--- src/rtl/sram22_arb_pkg.sv ---
// Shared widths, depth and controller state type for the two-port sram22 arbiter.
package sram22_arb_pkg;

  localparam int ADDR_WIDTH_DEF  = 10;
  localparam int DATA_WIDTH_DEF  = 8;
  localparam int WMASK_WIDTH_DEF = 8;
  localparam int RAM_DEPTH       = 1 << ADDR_WIDTH_DEF;

  typedef enum logic {
    INIT,
    RUN
  } arb_state_t;

endpackage

--- src/rtl/sram22_rr_arb2.sv ---
// Two-way round-robin grant with a priority pointer that flips away from each winner.
module sram22_rr_arb2 (
  input  logic clk,
  input  logic rst,
  input  logic en,
  input  logic valid0,
  input  logic valid1,
  output logic grant0,
  output logic grant1,
  output logic winner
);

  logic prio;

  // A lone requester always wins; the pointer only breaks ties.
  always_comb begin
    winner = (valid0 && valid1) ? prio : valid1;
    grant0 = en & valid0 & ~winner;
    grant1 = en & valid1 & winner;
  end

  always_ff @(posedge clk) begin
    if (rst) begin
      prio <= 1'b0;
    end else if (grant0 | grant1) begin
      prio <= ~winner;
    end
  end

endmodule

--- src/rtl/sram22_arb2_1024x8.sv ---
// Shares one single-port sram22 macro between two requesters with round-robin grant.
// Define SRAM22_ARB_INIT_EN to zero the whole array after every reset before accepting requests.
module sram22_arb2_1024x8
  import sram22_arb_pkg::*;
#(
  parameter int ADDR_WIDTH  = ADDR_WIDTH_DEF,
  parameter int DATA_WIDTH  = DATA_WIDTH_DEF,
  parameter int WMASK_WIDTH = WMASK_WIDTH_DEF
) (
  input  logic                   clk,
  input  logic                   rst,
  input  logic                   req0_valid,
  output logic                   req0_ready,
  input  logic                   req0_we,
  input  logic [WMASK_WIDTH-1:0] req0_wmask,
  input  logic [ADDR_WIDTH-1:0]  req0_addr,
  input  logic [DATA_WIDTH-1:0]  req0_din,
  input  logic                   req1_valid,
  output logic                   req1_ready,
  input  logic                   req1_we,
  input  logic [WMASK_WIDTH-1:0] req1_wmask,
  input  logic [ADDR_WIDTH-1:0]  req1_addr,
  input  logic [DATA_WIDTH-1:0]  req1_din,
  output logic                   rsp0_valid,
  output logic [DATA_WIDTH-1:0]  rsp0_rdata,
  output logic                   rsp1_valid,
  output logic [DATA_WIDTH-1:0]  rsp1_rdata,
  output logic                   init_done,
  output logic                   sram_rstb,
  output logic                   sram_ce,
  output logic                   sram_we,
  output logic [WMASK_WIDTH-1:0] sram_wmask,
  output logic [ADDR_WIDTH-1:0]  sram_addr,
  output logic [DATA_WIDTH-1:0]  sram_din,
  input  logic [DATA_WIDTH-1:0]  sram_dout
);

  logic                   init_done_q;
  logic                   init_wr;
  logic [ADDR_WIDTH-1:0]  init_addr;
  logic                   grant0, grant1, winner, xfer;
  logic                   g_we;
  logic [WMASK_WIDTH-1:0] g_wmask;
  logic [ADDR_WIDTH-1:0]  g_addr;
  logic [DATA_WIDTH-1:0]  g_din;
  logic                   rsp_valid_q, rsp_port_q;
  logic [DATA_WIDTH-1:0]  hold0, hold1;

  sram22_rr_arb2 u_arb (
    .clk    (clk),
    .rst    (rst),
    .en     (init_done_q & ~rst),
    .valid0 (req0_valid),
    .valid1 (req1_valid),
    .grant0 (grant0),
    .grant1 (grant1),
    .winner (winner)
  );

  assign xfer       = grant0 | grant1;
  assign req0_ready = grant0;
  assign req1_ready = grant1;

  assign g_we    = winner ? req1_we    : req0_we;
  assign g_wmask = winner ? req1_wmask : req0_wmask;
  assign g_addr  = winner ? req1_addr  : req0_addr;
  assign g_din   = winner ? req1_din   : req0_din;

`ifdef SRAM22_ARB_INIT_EN
  arb_state_t state;

  // Sweep every word once, then hand the macro over to the requesters.
  always_ff @(posedge clk) begin
    if (rst) begin
      state       <= INIT;
      init_addr   <= '0;
      init_done_q <= 1'b0;
    end else begin
      case (state)
        INIT: begin
          init_addr <= init_addr + 1'b1;
          if (init_addr == '1) begin
            state       <= RUN;
            init_done_q <= 1'b1;
          end
        end
        default: state <= RUN;
      endcase
    end
  end

  assign init_wr = (state == INIT) & ~rst;
`else
  always_ff @(posedge clk) begin
    if (rst) begin
      init_done_q <= 1'b0;
    end else begin
      init_done_q <= 1'b1;
    end
  end

  assign init_wr   = 1'b0;
  assign init_addr = '0;
`endif

  assign sram_rstb  = ~rst;
  assign sram_ce    = init_wr | xfer;
  assign sram_we    = init_wr | (xfer & g_we);
  assign sram_wmask = init_wr ? '1        : g_wmask;
  assign sram_addr  = init_wr ? init_addr : g_addr;
  assign sram_din   = init_wr ? '0        : g_din;
  assign init_done  = init_done_q & ~rst;

  // The macro returns read data one cycle after the command, so tag who asked.
  always_ff @(posedge clk) begin
    if (rst) begin
      rsp_valid_q <= 1'b0;
      rsp_port_q  <= 1'b0;
    end else begin
      rsp_valid_q <= xfer & ~g_we;
      rsp_port_q  <= winner;
    end
  end

  assign rsp0_valid = rsp_valid_q & ~rsp_port_q & ~rst;
  assign rsp1_valid = rsp_valid_q &  rsp_port_q & ~rst;

  // Capture the last delivered word so rdata stays put between pulses.
  always_ff @(posedge clk) begin
    if (rst) begin
      hold0 <= '0;
      hold1 <= '0;
    end else begin
      if (rsp0_valid) hold0 <= sram_dout;
      if (rsp1_valid) hold1 <= sram_dout;
    end
  end

  assign rsp0_rdata = rsp0_valid ? sram_dout : hold0;
  assign rsp1_rdata = rsp1_valid ? sram_dout : hold1;

endmodule

--- config.mk ---
export PLATFORM = ihp-sg13g2
export DESIGN_NAME = sram22_arb2_1024x8
export DESIGN_NICKNAME = d
export VERILOG_FILES = /design/src/rtl/sram22_arb_pkg.sv /design/src/rtl/sram22_rr_arb2.sv /design/src/rtl/sram22_arb2_1024x8.sv
export SDC_FILE = /design/constraint.sdc
export NUM_CORES = 1
export LEC_CHECK = 0
export ABC_AREA = 1
export BUFFER_PORTS_ARGS = -buffer_cell sg13g2_buf_1
export CORE_UTILIZATION = 44
export DETAILED_ROUTE_END_ITERATION = 8
export HOLD_SLACK_MARGIN = 0.15
export PLACE_DENSITY = 0.89
export RECOVER_POWER = 100
export SYNTH_ARGS = -nofsm -noshare
export SYNTH_HDL_FRONTEND = slang
export SYNTH_SLANG_ARGS = --single-unit
export TNS_END_PERCENT = 20
--- constraint.sdc ---
create_clock -name clk -period 0.8 [get_ports clk]
set_input_delay 0.04 -clock clk [delete_from_list [all_inputs] [get_ports clk]]
set_output_delay 0.04 -clock clk [all_outputs]
set_load 0.01 [all_outputs]
-- After elaboration in Yosys (flattened, before gate mapping)
Cells that the tools add are included.
- register bits after elaboration: 20
- bits in latches: 0
- memory bits (writable): 0
- ROM bits: 0
- bits of input ports: 66
- memories kept: 0
- $add $sub $neg: 0
- multipliers: 0
- divide/modulo/power cells: 0
- order comparisons: 0
- equal/unequal tests: 0
- shifts and indexed selects: 0
- multiplexer cells: 8
- bitwise gates (word level): 16
- reductions and logical operators: 1
- operators with widths (operator ; number):
    $mux 8 ; 4
    $and 1x1->1 ; 11
    $mux 10 ; 1
    $not 1->1 ; 4
    $mux 1 ; 3
    $logic_and 1x1->1 ; 1
    $or 1x1->1 ; 1

-- Logic depth before layout (Yosys ltp)
Gate-level depths: netlist (run 1).
- word-level depth: 6
- depth in mapped cells: 7
- gate-level depth less buffers: 6

-- Hierarchy
From an unflattened synthesis (run 1), not the netlist that was laid out.
- cell total of the unflattened synthesis: 180
- area, all modules: 2561.9 um2
- modules (own cells, without submodules) (module ; times used ; cells an instance ; area each (um2) ; seq. area each (um2)):
    sram22_arb2_1024x8 ; 1 ; 167 ; 2398.6 ; 930.8
    sram22_rr_arb2 ; 1 ; 13 ; 163.3 ; 49.0

-- Least setup slack after synthesis (run 1)
No wires, ideal clock.
- path type: register to register
- from: register rsp_port_q
- to: register hold0[5]
- setup time: 0.124 ns
- arrival: 0.656 ns
- path slack: 0.019 ns
- stages on the path, launching flop included: 6
- period minus slack after synthesis: 0.781 ns
- cell sequence: dfrbpq_1 -> buf_4 -> nor3_2 -> nand2_1 -> nand2_2 -> nor2_2
- cells in the longest elaborated chain, start to end: 4
- ends and longest elaborated chain (element ; line ; RTL):
    start: declaration ; sram22_arb2_1024x8.sv:46 ; logic rsp_valid_q, rsp_port_q;
    start signal: assignment ; sram22_arb2_1024x8.sv:121 ; rsp_port_q <= winner;
    $not 1->1 ; sram22_arb2_1024x8.sv:125 ; assign rsp0_valid = rsp_valid_q & ~rsp_port_q & ~rst;
    $and 1x1->1 (2 in a row) ; sram22_arb2_1024x8.sv:125 ;
    net rsp0_valid ; sram22_arb2_1024x8.sv:24 ; output logic rsp0_valid,
    $mux 8 ; - ;
    end signal: assignment ; sram22_arb2_1024x8.sv:134 ; if (rsp0_valid) hold0 <= sram_dout;
    end: declaration ; sram22_arb2_1024x8.sv:47 ; logic [DATA_WIDTH-1:0] hold0, hold1;
The timed path passes the listed nets, and every way through them passes these cells.
A chain may end at the register's enable or synchronous reset.

-- Worst setup path after layout (run 1)
- from: register u_arb.prio
- to: register u_arb.prio
- cells in the longest elaborated chain, start to end: 4
- elaborated cells on any way between the ends: 5
- those cells by class: mux: 1; bitwise: 4
- ends and longest elaborated chain (element ; line ; RTL):
    start: declaration ; sram22_rr_arb2.sv:13 ; logic prio;
    start signal: assignment ; sram22_rr_arb2.sv:26 ; prio <= ~winner;
    $mux 1 * ; sram22_rr_arb2.sv:17 ; winner = (valid0 && valid1) ? prio : valid1;
    $not 1->1 ; sram22_rr_arb2.sv:18, sram22_rr_arb2.sv:26 ;
    $and 1x1->1 ; sram22_rr_arb2.sv:18 ; grant0 = en & valid0 & ~winner;
    $or 1x1->1 ; sram22_rr_arb2.sv:25 ; end else if (grant0 | grant1) begin
Every way passes the cells marked *; elsewhere a longest branch is shown, timed or not.

==> flow_summary_export.csv, run 1 <==
group,metric,value,unit
status,status,"complete, but fails checks",
status,violations,"negative setup slack",
route,wl_metal4,498,um
global_route,grt_usage,0.0924,
sta,report.final.slew_viol_count,0,
floorplanning,die_w,112,um
synthesis,syn_area,2630,um2
floorplanning,start_util,0.453,
layout,nets,482,
floorplanning,die-area,12600,um2
sta,drv_fanout,0,
route,post_drt_wl_per_cell,22.4,um
global_route,antenna_found_initial,0,
sta,fmax,0.981,GHz
sta,setup_viol,55,
clocking,cts_tree,"done",
layout,area_growth,75.2,%
synthesis,yosysWarningCount,1,
clocking,numCtsBuffers,5,
hold_path,hold-path-endpoint,"hold1[7]",
setup_path,reg2reg_slack,-0.22,ns
synthesis,ys_ff_latch,20,
route,dr.pass1.iters,4,
route,drt_wl_total,9270,um
clocking,ctsHtreeMaxLevel,2,
setup_path,required,0.87,ns
clocking,clk_path_buf_depth,2,
route,wl_metal2,4820,um
layout,diodes,0,
global_route,grt-ovfl-total,0,
hold_path,worstHoldPathType,"primary input to flop",
clocking,numClockSinks,20,
layout,fillers,230,
floorplanning,row_count,20,
setup_path,start_kind,"flop",
setup_path,cp-end-kind,"flop",
synthesis,synth_comb_area_leader,"simple AND/OR/NAND/NOR gates",
floorplanning,dieHeight,112,um
sta,fin_crit_sh,1.27,
synthesis,synth-compound-area-share,0.0930,
clocking,cts_hold_buf,12,
clocking,clk_latency,0.19,ns
setup_path,critPathArrivalTime,1.09,ns
place,hpwlAfterDp,6230,um
route,drtIter0Drc,146,
route,dr.max_layer_used,"Metal4",
pwr,irDropWorstVdd,6610,uV
global_route,grt_max_degree,9,
pwr,leakagePower,119,nW
hold_path,holdPathStages,5,
layout,layout_commonest_cell,"buf_1",
synthesis,synth.area.top_cells,"dfrbpq_1 37%, nand2_1 14%, inv_1 12%",
place,dp_slack,-0.0137,ns
place,io_buffer_count,115,
pwr,powerDensity,542,nW/um2
layout,mostFrequentLayoutCells,"96 x buf_1, 44 x inv_1, 43 x buf_2",
sta,layout_setup_ws,-0.219,ns
route,routed-wl-metal3,3950,um
synthesis,yosysTopAreaCell,"dfrbpq_1",
sta,tightest_slew,0.218,ns
place,gp_congestion,0.629,
sta,fin_crit,1.02,ns
synthesis,synth_mux_area_frac,0,
sta,skew,0.00229,ns
floorplanning,tapCellCount,0,
clocking,clk_pin_slew_worst_paths,0.04,ns
floorplanning,io_pins,116,
synthesis,syn_inst,229,
synthesis,synth-seq-area-share,0.372,
setup_path,path_class,"flop to flop",
job,maxCapViolations,0,
synthesis,syn_area_per_cell,11.5,um2
synthesis,synth-xor-area-share,0,
global_route,grt_pass1_wl,12600,um
sta,rsz0062_at_grt,"yes",
setup_path,worstPathMaxFanout,2,
hold_path,min_from,"sram_dout[7]",
setup_path,reg2reg_from,"u_arb.prio",
route,drcViolationCount,0,
floorplanning,core_area,5810,um2
clocking,clock-root-buffer,"buf_4",
layout,layout-drive-gt1-share,0.312,
global_route,grt_pass1_vias,1866,
route,via_per_inst,4.77,
setup_path,ff2ff_path_depth,11,
route,postRouteAntennaNets,0,
synthesis,netlist.area_leader.share,0.372,
synthesis,yosysUniqueCellTypes,18,
synthesis,synth_simple_gate_area_frac,0.357,
setup_path,r2r-end,"u_arb.prio",
layout,utilization,0.794,
sta,hold_viol,0,
route,via_count,1973,
sta,maxSlewHeadroom,0.913,
[cell usage after synthesis]
cell type and number:
inv_1 59, nand2_1 52, nor2b_1 1, nor3_2 1, buf_1 2, nand2_2 8, o21ai_1 26, buf_16 1
tiehi 1, a21oi_1 1, nor2_1 15, nand3_1 12, nand2b_1 14, nor2_2 7, buf_4 3, nand2b_2 2
dfrbpq_1 20, buf_2 4
[per-layer routing]
layer | track usage | up-vias
Metal4 | 0.00154 | 0
Metal3 | 0.142 | 86
Metal2 | 0.239 | 852
Metal5 | 0 | -
Metal1 | - | 1035
[registers in the layout, indices dropped and copies added (netlist names)]
register,cells
hold0,8
hold1,8
init_done_q,1
rsp_port_q,1
rsp_valid_q,1
u_arb.prio,1
[worst max-delay path by stage]
stage	from	to	slack [ns]	cells after the start
after floorplan	rsp_port_q	hold0[5]	0.02	5
after global placement	u_arb.prio	sram_addr[8]	0.03	8
after detailed placement	u_arb.prio	sram_din[3]	-0.01	8
after CTS	u_arb.prio	sram_wmask[2]	-0.18	7
after global routing	rsp_valid_q	rsp1_rdata[1]	-0.28	8
final	u_arb.prio	u_arb.prio	-0.22	11
[stage by stage]
stage / TNS (ns) / area (um2) / hold slack (ns) / std cells / power (mW)
5_1_grt: -12.76 / 4610 / 0.157 / 414 / 2.61
6_report: -8.58 / 4610 / 0.144 / 414 / 2.50
2_1_floorplan: 0 / 2770 / 0.140 / 248 / 1.64
4_1_cts: -6.96 / 4270 / 0.138 / 406 / 2.41
3_5_place_dp: -0.0288 / 3720 / 0.266 / 375 / 1.86
3_3_place_gp: 0 / 3720 / 0.259 / 375 / 1.85
[critical path, cell delays in order (launching register included)]
cell	delay [ns]
dfrbpq_1	0.19
inv_2	0.04
buf_1	0.07
buf_1	0.07
buf_1	0.07
buf_1	0.08
buf_1	0.08
buf_1	0.07
buf_2	0.08
nand2_2	0.04
nand2_2	0.05
nor2_2	0.06
[timing repair]
action / in CTS / in global routing
endpoints found under the setup margin: 48 / 66
gates resized for setup: 49 / 63
pin swaps: 4 / 14
setup buffers: 14 / 9
endpoints found under the hold margin: 13 / 1
[cell families after synthesis]
| logic type | after synthesis |
|---|---|
| DFF | 20 |
| buffers and inverters | 69 |
| and+or+nand+nor | 112 |
| other | 1 |
| AOI/OAI and AO/OA | 27 |
[cell type report]
cell class | count | area (um2) | area share
multi-input cells | 139 | 1280 | 0.277
flip-flops and latches | 20 | 983 | 0.213
repair buffers | 171 | 1780 | 0.386
clock buffers | 5 | 72.6 | 0.0157
tie cells | 20 | 145 | 0.0315
inverters | 59 | 352 | 0.0763
[power breakdown]
part / internal [mW] / switching (mW)
registers: 1.38 / 0.00799
logic: 0.338 / 0.321
clock network: 0.230 / 0.220
No activity file was read; power rests on OpenSTA's default activity.
==> run 2: changes to the inputs <==
--- a/config.mk
+++ b/config.mk
@@ -7,12 +7,13 @@
 export LEC_CHECK = 0
 export ABC_AREA = 1
 export BUFFER_PORTS_ARGS = -buffer_cell sg13g2_buf_1
-export CORE_UTILIZATION = 44
+export CORE_UTILIZATION = 43
 export DETAILED_ROUTE_END_ITERATION = 8
 export HOLD_SLACK_MARGIN = 0.15
-export PLACE_DENSITY = 0.89
+export PLACE_DENSITY = 0.88
 export RECOVER_POWER = 100
 export SYNTH_ARGS = -nofsm -noshare
 export SYNTH_HDL_FRONTEND = slang
+export SYNTH_HIERARCHICAL = 1
 export SYNTH_SLANG_ARGS = --single-unit
 export TNS_END_PERCENT = 20
==> run 2 against run 1 <==
  * The run still ends with negative setup slack unresolved
  * Largest cell class unchanged
  * Highest routed layer unchanged
  * Die area down 0.29%
  * Sequential share of layout area up 3.1 points
  * Sequential power about the same
  * Largest power group unchanged
  * Final cell count down 18%
  * Synthesized cell count down 21%
  * Maximum frequency down 4.4%
  * Register-to-register slack better by 0.099 ns
  * Clock power down 2%
==> flow_summary_export.csv, run 2 <==
group,metric,value,unit
setup_path,path_class,"flop to output pin",
job,maxCapViolations,0,
layout,mostFrequentLayoutCells,"87 x buf_1, 48 x buf_2, 37 x inv_1",
setup_path,required,0.76,ns
status,status,"complete, but fails checks",
pwr,pwr-share-comb,0.221,
floorplanning,die-area,12600,um2
synthesis,yosysUniqueCellTypes,20,
global_route,grt_max_degree,9,
clocking,cts_tree,"done",
route,via_per_inst,4.60,
layout,top_regs,"hold0 (8), hold1 (8)",
synthesis,yosysWarningCount,4,
synthesis,yosys-top-cells-count,"38 x inv_1, 26 x mux2_1, 20 x dfrbpq_1, 18 x nand2_1, 17 x nand3_1",
pwr,fin_total_pwr,2.33,mW
setup_path,reg2reg_from,"init_done_q",
layout,diodes,0,
pwr,powerDensity,578,nW/um2
sta,holdWs,0.131,ns
clocking,numCtsBuffers,5,
setup_path,cp_top_family,"buffers and inverters",
clocking,clk_latency,0.19,ns
setup_path,crit_path_frequent_cell,"nor2_2",
synthesis,yosysTopAreaCell,"dfrbpq_1",
setup_path,critPathMaxStageDelay,0.19,ns
synthesis,syn_inst,180,
sta,fmax,0.938,GHz
floorplanning,row_count,20,
place,io_buffer_count,115,
place,gp_congestion,0.640,
floorplanning,io_pins,116,
global_route,grt_pass1_wl,11300,um
layout,layout-drive-gt1-share,0.292,
sta,rsz0062_at_grt,"yes",
clocking,numClockSinks,20,
synthesis,netlist.area_leader.share,0.382,
clocking,clock-root-buffer,"buf_4",
route,dr.max_layer_used,"Metal4",
pwr,irDropWorstVdd,5340,uV
sta,setup_viol,48,
sta,fin_crit_sh,1.33,
pwr,clockPowerShare,0.189,
global_route,grt_usage,0.0841,
layout,nets,407,
sta,layout_setup_ws,-0.266,ns
layout,fillers,275,
pwr,seqPwrFrac,0.590,
synthesis,ys_ff_latch,20,
sta,skew,0.00151,ns
floorplanning,tapCellCount,0,
sta,drv_fanout,0,
clocking,clk_path_buf_depth,2,
synthesis,synth-seq-area-share,0.382,
route,routed-wl-metal3,3850,um
route,drt_wl_total,7690,um
floorplanning,core_area,5810,um2
setup_path,cp-end-kind,"output pin",
floorplanning,die_w,112,um
layout,stdcell_area,4030,um2
route,drtIter0Drc,53,
synthesis,syn_area_per_cell,14.2,um2
setup_path,crit_slowest_cell,"dfrbpq_2",
setup_path,worstPathMaxFanout,8,
route,via_count,1561,
setup_path,critical_path_buf_inv_count,3,
synthesis,synth.most_common_cell,"inv_1",
route,wl_metal2,3720,um
sta,maxSlewHeadroom,0.939,
route,post_drt_wl_per_cell,22.7,um
layout,area_growth,57.2,%
sta,hold_viol,0,
status,violations,"negative setup slack",
synthesis,syn_area,2560,um2
pwr,leakagePower,143,nW
pwr,internal-power,1.88,mW
place,place_area,3660,um2
route,wl_metal4,121,um
synthesis,synth.area.top_cells,"dfrbpq_1 38%, mux2_1 18%, inv_1 8.1%",
setup_path,critPathArrivalTime,1.03,ns
clocking,ctsHtreeMaxLevel,2,
route,dr.pass1.iters,4,
global_route,grt-ovfl-total,0,
pwr,swShare,0.191,
place,hpwlAfterDp,6290,um
setup_path,start_kind,"flop",
synthesis,synth_flop_cell,"dfrbpq_1",
route,postRouteAntennaNets,0,
floorplanning,dieHeight,112,um
route,drcViolationCount,0,
sta,fin_crit,1.07,ns
hold_path,worstHoldPathType,"primary input to flop",
setup_path,crit_start,"u_arb/prio",
pwr,p_switching,0.445,mW
hold_path,min_from,"req0_valid",
sta,tightest_slew,0.152,ns
clocking,clk_pin_slew_worst_paths,0.04,ns
setup_path,crit_chain,"nor2_2 -> nor2_2 -> buf_8 -> buf_16 -> mux2_1 -> buf_2",
global_route,grt_pass1_vias,1708,
sta,report.final.slew_viol_count,0,
layout,layout_commonest_cell,"buf_1",
global_route,antenna_found_initial,0,
floorplanning,start_util,0.441,
-- run 2: cell families (layout without fill, tap and decap cells) --
group / after synthesis / after routing / synth area share
AO/OA/AOI/OAI: 1 / 1 / 0.00354
buffers and inverters: 49 / 190 / 0.127
flip-flops: 20 / 20 / 0.382
multiplexers: 26 / 26 / 0.184
other: 2 / 20 / 0.00567
AND/OR/NAND/NOR: 82 / 82 / 0.297
-- run 2: worst reg2reg max path: stages (launching register included) --
cell	delay [ns]
dfrbpq_1	0.17
nor2b_1	0.16
nand2_2	0.10
nor2_2	0.10
nor2_2	0.06
buf_1	0.07
buf_2	0.07
nor3_2	0.06
-- run 2: cell type report --
class	instances	area (um2)	share of cell area
timing repair buffer	144	1320	0.328
multi-input combinational	109	1270	0.316
sequential	20	983	0.244
inverter	41	230	0.0572
tie	20	145	0.0360
clock buffer	5	72.6	0.0180
-- run 2: worst paths after layout --
| path | to | slack, ns | cells past startpoint |
|---|---|---|---|
| max | sram_addr[7] | -0.27 | 6 |
| min | u_arb/prio | 0.13 | 5 |
| max reg2reg | rsp_valid_q | -0.12 | 7 |
| min reg2reg | hold0[0] | 0.36 | 3 |
-- run 2: power groups by stage --
| stage | sequential [mW] | combinational [mW] | clock (mW) |
|---|---|---|---|
| 6_report | 1.38 | 0.515 | 0.440 |
| 5_1_grt | 1.38 | 0.553 | 0.485 |
| 4_1_cts | 1.38 | 0.487 | 0.452 |
| 3_3_place_gp | 1.39 | 0.412 | 0 |
| 2_1_floorplan | 1.39 | 0.237 | 0 |
| 3_5_place_dp | 1.39 | 0.428 | 0 |
-- run 2: per-stage QoR --
step                utilization  std cells  worst slack [ns]  setup TNS (ns)
floorplan                     -        198          -0.00584         -0.0526
global placement          0.630        327            0.0112               0
detailed placement        0.630        327           -0.0290          -0.267
CTS                       0.682        340            -0.233           -7.81
global route              0.694        339            -0.333          -12.59
finish                    0.694        339            -0.266           -8.41
-- run 2: layer usage --
metal   vias up  global-route usage
Metal1      856                   -
Metal2      677               0.195
Metal3       28               0.147
Metal4        0                   0
Metal5        -                   0
-- run 2: timing repair --
action / in CTS / in global routing
endpoints found under the hold margin: 5 / 1
setup buffers: 8 / 4
setup endpoints to repair: 48 / 51
pin swaps: 9 / 5
cloned: 0 / 0
gates resized for setup: 62 / 13
